`src/rtl/overture_io_port.sv`:
```
// Host-side I/O port for the Overture CPU: a host-to-CPU byte FIFO and a
// CPU-to-host byte FIFO, each with a sticky error flag for illegal accesses.
module overture_io_port #(
    parameter int DEPTH = 4,
    parameter int CW    = $clog2(DEPTH) + 1
) (
    input  logic          clk,
    input  logic          rst,
    input  logic [7:0]    host_in_data,
    input  logic          host_in_valid,
    output logic          host_in_ready,
    output logic [7:0]    cpu_input,
    input  logic          cpu_in_rd,
    input  logic [7:0]    cpu_output,
    input  logic          cpu_out_wr,
    output logic [7:0]    host_out_data,
    output logic          host_out_valid,
    input  logic          host_out_ready,
    output logic [CW-1:0] in_count,
    output logic [CW-1:0] out_count,
    output logic          underrun,
    output logic          overrun,
    input  logic          err_clr
);

    localparam int            AW       = $clog2(DEPTH);
    localparam logic [CW-1:0] FULL_CNT = CW'(DEPTH);

    function automatic logic [CW-1:0] next_count(input logic [CW-1:0] cnt,
                                                 input logic          push,
                                                 input logic          pop);
        logic [CW-1:0] res;
        res = cnt;
        case ({push, pop})
            2'b10:   res = cnt + CW'(1);
            2'b01:   res = cnt - CW'(1);
            default: res = cnt;
        endcase
        return res;
    endfunction

    logic [7:0]    r_in_mem  [DEPTH];
    logic [AW-1:0] r_in_wptr;
    logic [AW-1:0] r_in_rptr;
    logic [CW-1:0] r_in_count;

    logic [7:0]    r_out_mem [DEPTH];
    logic [AW-1:0] r_out_wptr;
    logic [AW-1:0] r_out_rptr;
    logic [CW-1:0] r_out_count;

    logic          r_underrun;
    logic          r_overrun;

    logic w_in_full;
    logic w_in_empty;
    logic w_in_push;
    logic w_in_pop;
    logic w_underrun_ev;
    logic w_out_full;
    logic w_out_empty;
    logic w_out_push;
    logic w_out_pop;
    logic w_overrun_ev;

    // Full/empty come from the registered counts, so a pop cannot free a slot
    // for a push in the same cycle.
    assign w_in_full     = (r_in_count == FULL_CNT);
    assign w_in_empty    = (r_in_count == '0);
    assign w_in_push     = host_in_valid && !w_in_full;
    assign w_in_pop      = cpu_in_rd && !w_in_empty;
    assign w_underrun_ev = cpu_in_rd && w_in_empty;

    assign w_out_full    = (r_out_count == FULL_CNT);
    assign w_out_empty   = (r_out_count == '0);
    assign w_out_push    = cpu_out_wr && !w_out_full;
    assign w_out_pop     = host_out_ready && !w_out_empty;
    assign w_overrun_ev  = cpu_out_wr && w_out_full;

    // Storage holds data only; it is never reset.
    always_ff @(posedge clk) begin
        if (w_in_push) begin
            r_in_mem[r_in_wptr] <= host_in_data;
        end
        if (w_out_push) begin
            r_out_mem[r_out_wptr] <= cpu_output;
        end
    end

    always_ff @(posedge clk) begin
        if (!rst) begin
            r_in_wptr   <= '0;
            r_in_rptr   <= '0;
            r_in_count  <= '0;
            r_out_wptr  <= '0;
            r_out_rptr  <= '0;
            r_out_count <= '0;
            r_underrun  <= 1'b0;
            r_overrun   <= 1'b0;
        end else begin
            if (w_in_push) begin
                r_in_wptr <= r_in_wptr + AW'(1);
            end
            if (w_in_pop) begin
                r_in_rptr <= r_in_rptr + AW'(1);
            end
            r_in_count <= next_count(r_in_count, w_in_push, w_in_pop);

            if (w_out_push) begin
                r_out_wptr <= r_out_wptr + AW'(1);
            end
            if (w_out_pop) begin
                r_out_rptr <= r_out_rptr + AW'(1);
            end
            r_out_count <= next_count(r_out_count, w_out_push, w_out_pop);

            // A new error in the same cycle as err_clr leaves the flag set.
            r_underrun <= (r_underrun && !err_clr) || w_underrun_ev;
            r_overrun  <= (r_overrun  && !err_clr) || w_overrun_ev;
        end
    end

    assign host_in_ready  = !w_in_full;
    assign cpu_input      = w_in_empty ? 8'h00 : r_in_mem[r_in_rptr];
    assign host_out_valid = !w_out_empty;
    assign host_out_data  = w_out_empty ? 8'h00 : r_out_mem[r_out_rptr];
    assign in_count       = r_in_count;
    assign out_count      = r_out_count;
    assign underrun       = r_underrun;
    assign overrun        = r_overrun;

endmodule

```
`config.mk`:
```
export PLATFORM = asap7
export DESIGN_NAME = overture_io_port
export DESIGN_NICKNAME = d
export VERILOG_FILES = /design/src/rtl/overture_io_port.sv
export SDC_FILE = /design/constraint.sdc
export NUM_CORES = 1
export LEC_CHECK = 0
export BUFFER_PORTS_ARGS = -buffer_cell BUFx2_ASAP7_75t_R
export CORE_MARGIN = 1
export CORE_UTILIZATION = 46
export CORNER = WC
export DETAILED_ROUTE_END_ITERATION = 10
export PLACE_DENSITY = 0.67
export SYNTH_ARGS = -nofsm -noshare
export SYNTH_HDL_FRONTEND = slang
export SYNTH_SLANG_ARGS = --single-unit
```
`constraint.sdc`:
```
# times in ps, capacitances in fF
create_clock -name clk -period 550 [get_ports clk]
set_input_delay 55 -clock clk [delete_from_list [all_inputs] [get_ports clk]]
set_output_delay 55 -clock clk [all_outputs]
set_load 5 [all_outputs]
```
==> results of run 1 <==
area by class of cell:
cell class / count / area share, %
multi-input cells: 288 / 44.2
clock buffers: 15 / 3.14
flip-flops and latches: 84 / 37.2
well taps: 82 / 3.63
repair buffers: 65 / 7.19
inverters: 67 / 4.56
clock inverters: 1 / 0.111
kinds of logic (layout without fill, tap and decap cells):
family / Yosys count / after routing / synth area share [%]
AOI/OAI and AO/OA: 138 / 138 / 24.8
xor gates and xnor gates: 7 / 7 / 1.92
buffers and inverters: 93 / 148 / 10.4
DFF: 84 / 84 / 40.9
and+or+nand+nor: 143 / 143 / 21.9
flip-flops by register name, summed over array words and instances (netlist names), named ones only:
signal / flops
out_count: 3
overrun: 1
r_in_rptr: 2
r_out_rptr: 2
in_count: 3
r_out_wptr: 2
r_in_wptr: 2
r_out_mem: 32
r_in_mem: 32
underrun: 1
cell usage after synthesis, drive strengths merged:
library cell / count / area share [%]
NAND2: 75 / 12
XOR2: 3 / 0.83
AOI21: 2 / 0.39
AND3: 27 / 3.9
AND2: 11 / 1.8
OA211: 38 / 7.4
OAI21: 4 / 0.78
AO21: 37 / 5.9
OR3: 8 / 1.2
NOR2: 18 / 2.8
DFFHQN: 84 / 41
AO32: 2 / 0.39
AOI22: 2 / 0.49
AO211: 2 / 0.78
OR2: 4 / 0.58
INV: 67 / 5.0
OA21: 51 / 8.7
XNOR2: 4 / 1.1
BUF: 26 / 5.4
power breakdown:
part / internal (W) / total, W / switching (W)
Combinational: 0.0000803 / 0.000135 / 0.0000539
Sequential: 0.000210 / 0.000242 / 0.0000315
Clock: 0.0000563 / 0.000103 / 0.0000468
metal layers:
layer | up-vias | track usage, %
M7 | - | 0
M6 | 0 | 0
M5 | 0 | 3.03
M4 | 38 | 2.21
M3 | 152 | 12.7
M2 | 2046 | 16.5
M1 | 1621 | -
cells in the final DEF (no fill, tap or decap), drive strengths merged:
cell	count
DFFHQN	84
BUF	80
NAND2	75
INV	68
OA21	51
OA211	38
AO21	37
AND3	27
NOR2	18
AND2	11
OR3	8
OR2	4
OAI21	4
XNOR2	4
XOR2	3
AOI21	2
AO211	2
AOI22	2
AO32	2
critical path, cell delays in order, from the launching register on:
cell and delay [ps]:
DFFHQNx2 181, NAND2x1 29, OA211x2 62, OA21x2 38, BUFx2 41
timing repair:
item / CTS / global route
hold endpoints to repair: 40 / 2
hold buffers: 15 / 1
gates resized for setup: 0 / 0
metrics by stage:
stage	cell area (um2)	utilization [%]	std cells
final	65.9	52.5	602
after global routing	65.9	52.5	602
after CTS	65.8	52.4	601
after detailed placement	62.6	49.9	570
after global placement	62.6	49.9	570
after floorplan	59.8	-	465
worst paths after layout:
path / to / slack, ps
worst max-delay path: host_out_data[0] / 42
worst min-delay path: in_count[2] / 17
worst max register to register: r_out_mem[0][6] / 127
worst min register to register: r_in_mem[2][5] / 98
==> results.py, run 1 <==
metrics = {
    "routing": {
        "firstDrtPassIters": 4,
        "dr_wl_m3_um": 441,
        "wl_m4_um": 68,
        "wirelength_um": 976,
        "vias_per_cell": 6.41,
        "routedWlPerCell_um": 1.62,
        "ant_nets": 0,
        "top_layer": "M5",
        "drt-initial-drc-count": 102,
        "wl_m2_um": 432,
        "vias": 3857,
        "drcViolationCount": 0,
    },
    "timing": {
        "setup_tns_ps": 0,
        "finClkSkew_ps": 6.25,
        "layout_min_cycle_time_ps": 508,
        "grt_setup_unrepaired": "no",
        "finalHoldViolCount": 0,
        "post-route-period-util_pct": 92.4,
        "tightest_slew_ps": 236,
        "slew-limit-headroom_pct": 26.3,
        "finalSetupViolCount": 0,
        "fmax_ghz": 1.97,
        "fin_ws_ps": 41.6,
        "hold_slack_ps": 17.5,
        "finalMaxSlewViolations": 0,
    },
    "floorplanning": {
        "start_util_pct": 47.7,
        "core.rowCount": 41,
        "dieArea_um2": 180,
        "ioPinCount": 49,
        "die_h_um": 13.4,
        "dieWidth_um": 13.4,
        "core_um2": 126,
    },
    "power_and_ir_drop": {
        "power_w": 0.000479,
        "vdd_drop_max_uv": 2210,
        "power-per-cell-area_nw_per_um2": 7280,
        "leakagePower_nw": 767,
    },
    "global_routing": {
        "grt_first_pass_wirelength_um": 1610,
        "overflow": 0,
        "grt_pass1_vias": 3722,
        "grt_usage_pct": 6.98,
        "grt_max_degree": 33,
    },
    "clocking": {
        "clkTransAtPathRegs_ps": 37,
        "clock_latency_ps": 93,
        "cts_tree": "built",
        "htree_levels": 3,
        "cts_made_buffers": 9,
        "numClockSinks": 84,
        "clk_path_buf_depth": 2,
        "cts_root_buffer": "BUFx4",
        "postCtsSetupBuffers": 0,
    },
    "synth": {
        "yosysWarnings": 1,
        "syn_nets": 488,
        "syn-cell-area_um2": 59.8,
        "ys_types": 31,
        "synth-seq-cells": 84,
        "synthCells": 465,
        "avgSynthCellArea_um2": 0.129,
        "ys_seq_area_share_pct": 40.9,
    },
    "min_path": {
        "hp-class": "primary input to flop",
        "holdPathStages": 2,
        "hold_start": "rst",
    },
    "layout": {
        "multiInputGateArea_um2": 29.1,
        "drive_gt1_share_pct": 43.3,
        "antenna_cells": 0,
        "fin_nets": 538,
        "areaGrowthSynthToFinish_pct": 10.1,
        "seqCellArea_um2": 24.5,
        "nFillCells": 677,
    },
    "critical_path": {
        "critPathKind": "flop to primary output",
        "r2r_cells": 4,
        "worst_ep_required_time_ps": 495,
        "reg2reg_from": "r_out_wptr[1]",
        "start_kind": "flop",
        "endpoint_kind": "primary output",
        "worst-path-max-fanout": 32,
        "cp.arrival_ps": 453,
    },
    "placement": {
        "dpl_worst_slack_ps": 136,
        "port-buffer-count": 48,
        "place.gp.congestion": 0.519,
        "hpwl_um": 668,
    },
    "job": {
        "drv_cap": 0,
    },
    "run_status": {
        "outcome": "completed",
    },
}
No activity file was read; power rests on OpenSTA's default activity.
==> inputs of run 2 (changes only) <==
--- a/config.mk
+++ b/config.mk
@@ -5,6 +5,7 @@
 export SDC_FILE = /design/constraint.sdc
 export NUM_CORES = 1
 export LEC_CHECK = 0
+export ABC_AREA = 1
 export BUFFER_PORTS_ARGS = -buffer_cell BUFx2_ASAP7_75t_R
 export CORE_MARGIN = 1
 export CORE_UTILIZATION = 46
==> run 2 against run 1 <==
  * Global-route usage fell by 0.077 points
  * Total power rose by 13%
  * Combinational power is 50% higher
  * Clock skew shrank 0.36 ps
==> results.py, run 2 <==
metrics = {
    "clocking": {
        "clk_path_buf_depth": 2,
        "ctsHoldBuffers": 5,
        "clkTransAtPathRegs_ps": 35,
        "numClockSinks": 84,
        "cts_tree": "built",
        "cts_root_buffer": "BUFx4",
        "postCtsSetupBuffers": 0,
        "htree_levels": 3,
        "cts_resized": 0,
        "cts_made_buffers": 9,
        "clock_latency_ps": 92,
    },
    "global_routing": {
        "overflow": 0,
        "grt_first_pass_wirelength_um": 1560,
        "grt_max_degree": 18,
        "grt_usage_pct": 6.90,
        "grt_pass1_vias": 3582,
    },
    "min_path": {
        "hp-class": "primary input to flop",
        "hold_start": "cpu_output[5]",
    },
    "placement": {
        "place.gp.congestion": 0.507,
        "port-buffer-count": 48,
        "placed_cells_incl_taps": 528,
        "hpwl_um": 685,
        "dpl_worst_slack_ps": 119,
    },
    "routing": {
        "vias_per_cell": 6.45,
        "wl_m4_um": 47,
        "ant_nets": 0,
        "wirelength_um": 928,
        "drcViolationCount": 0,
        "routedWlPerCell_um": 1.67,
        "wl_m2_um": 406,
        "drt-initial-drc-count": 76,
        "vias": 3579,
        "firstDrtPassIters": 3,
        "dr_wl_m3_um": 437,
    },
    "synth": {
        "synthXorXnorAreaFrac_pct": 0.846,
        "synth_comb_area_leader": "compound AO/OA/AOI/OAI gates",
        "ys_types": 27,
        "synth_area_leaders": "DFFHQNx1 43%, AOI21x1 11%, AO21x1 10%, OAI21x1 9.2%, NOR2x1 6.2%",
        "synth_compound_area_share_pct": 31.3,
        "async_reset_ff_share_pct": 0,
        "avgSynthCellArea_um2": 0.137,
        "synth.most_common_cell": "DFFHQNx1",
        "synth_fa_ha_area_share_pct": 0,
        "synth-seq-cells": 84,
        "ys_seq_area_share_pct": 43.1,
        "synth_common_cells": "84 x DFFHQNx1, 68 x AO21x1, 52 x AOI21x1, 45 x OAI21x1, 40 x NOR2x1",
        "syn-cell-area_um2": 56.9,
        "synth_top_area_share_pct": 43.1,
        "synth_top_area_cell": "DFFHQNx1",
        "ys.flop_type": "DFFHQNx1",
        "yosysWarnings": 1,
        "synthCells": 414,
        "syn_nets": 437,
        "synthSimpleGateAreaFrac_pct": 18.4,
    },
    "floorplanning": {
        "die_h_um": 13.1,
        "core_um2": 120,
        "dieArea_um2": 172,
        "dieWidth_um": 13.1,
        "ioPinCount": 49,
        "start_util_pct": 47.6,
        "core.rowCount": 40,
    },
    "timing": {
        "fin_ws_ps": 40.2,
        "fmax_ghz": 1.96,
        "setup_tns_ps": 0,
        "tightest_slew_ps": 246,
        "finalMaxSlewViolations": 0,
        "slew-limit-headroom_pct": 23.1,
        "grt_setup_unrepaired": "no",
        "finalHoldViolCount": 0,
        "finalSetupViolCount": 0,
        "layout_min_cycle_time_ps": 510,
        "post-route-period-util_pct": 92.7,
        "finClkSkew_ps": 5.89,
    },
    "layout": {
        "areaGrowthSynthToFinish_pct": 11.1,
        "fin_nets": 493,
        "drive_gt1_share_pct": 21.9,
        "antenna_cells": 0,
        "finalNonFillerCells": 555,
        "nFillCells": 671,
        "final_common_cell": "DFFHQNx1",
        "final_cell_mix": "84 x DFFHQNx1, 68 x AO21x1, 67 x BUFx2, 52 x AOI21x1, 45 x OAI21x1",
        "top_regs": "r_in_mem: 32 flops, r_out_mem: 32 flops",
    },
    "job": {
        "drv_cap": 0,
    },
    "critical_path": {
        "worst-path-max-fanout": 9,
        "cp.arrival_ps": 455,
        "start_kind": "flop",
        "endpoint_kind": "primary output",
        "reg2reg_from": "out_count[1]",
        "critPathKind": "flop to primary output",
        "worst_ep_required_time_ps": 495,
    },
    "run_status": {
        "outcome": "completed",
    },
    "power_and_ir_drop": {
        "power_w": 0.000542,
        "power-per-cell-area_nw_per_um2": 8580,
        "leakagePower_nw": 707,
        "vdd_drop_max_uv": 4240,
    },
}
-- run 2: changes by cell type after synthesis, moves of 38 or more --
cell     delta
INVx1      -39
AO21x1     +51
OA211x2    -38
OAI21x1    +41
OA21x2     -48
AOI21x1    +50
-- run 2: area by class of cell --
class	instances	area [um2]	share of cell area, %
Multi-Input combinational cell	284	28.7	45.5
Sequential cell	84	24.5	38.8
Tap cell	80	2.33	3.69
Timing Repair Buffer	64	4.67	7.39
Inverter	27	1.22	1.94
Clock buffer	16	1.69	2.68
-- run 2: path summary, 6_finish.rpt --
path	slack [ps]	end	depth (start not counted)
setup / recovery	40	cpu_input[0]	5
hold / removal	3	r_out_mem[2][5]	3
setup reg to reg	113	r_out_mem[2][7]	5
hold reg to reg	75	r_in_mem[3][3]	1
-- run 2: critical path, stage by stage (launching register included) --
cell	delay [ps]
DFFHQNx1	130
INVx1	77
AO21x1	47
AO21x1	36
AOI21x1	20
BUFx2	53
-- run 2: kinds of logic (layout without fill, tap and decap cells) --
logic type             Yosys count  in the layout
AND/OR/NAND/NOR                111            111
AO/OA/AOI/OAI                  170            170
buffers and inverters           46            107
XOR/XNOR                         3              3
flip-flops                      84             84
-- run 2: metrics by stage --
stage,instance area (um2),hold slack (ps),utilization [%]
2_1_floorplan,56.9,58.9,-
3_5_place_dp,60.7,75.5,50.7
3_3_place_gp,60.7,74.6,50.7
6_report,63.1,3.12,52.8
4_1_cts,62.7,0.273,52.5
5_1_grt,63.1,0.224,52.8
-- run 2: where the power goes --
group | switching, W | leakage (nW) | internal, W | total [W]
clock network | 0.0000441 | 27.6 | 0.0000408 | 0.0000849
logic | 0.000121 | 422 | 0.0000817 | 0.000203
registers | 0.0000339 | 258 | 0.000220 | 0.000254
-- run 2: routing by layer --
layer / vias up / global-route usage (%) / share of wire (%)
M7: - / 0 / 0
M6: 0 / 0 / 0
M5: 0 / 2.89 / 3.9
M4: 38 / 2.15 / 5.1
M3: 98 / 13.3 / 47
M2: 1941 / 15.5 / 44
M1: 1502 / - / -
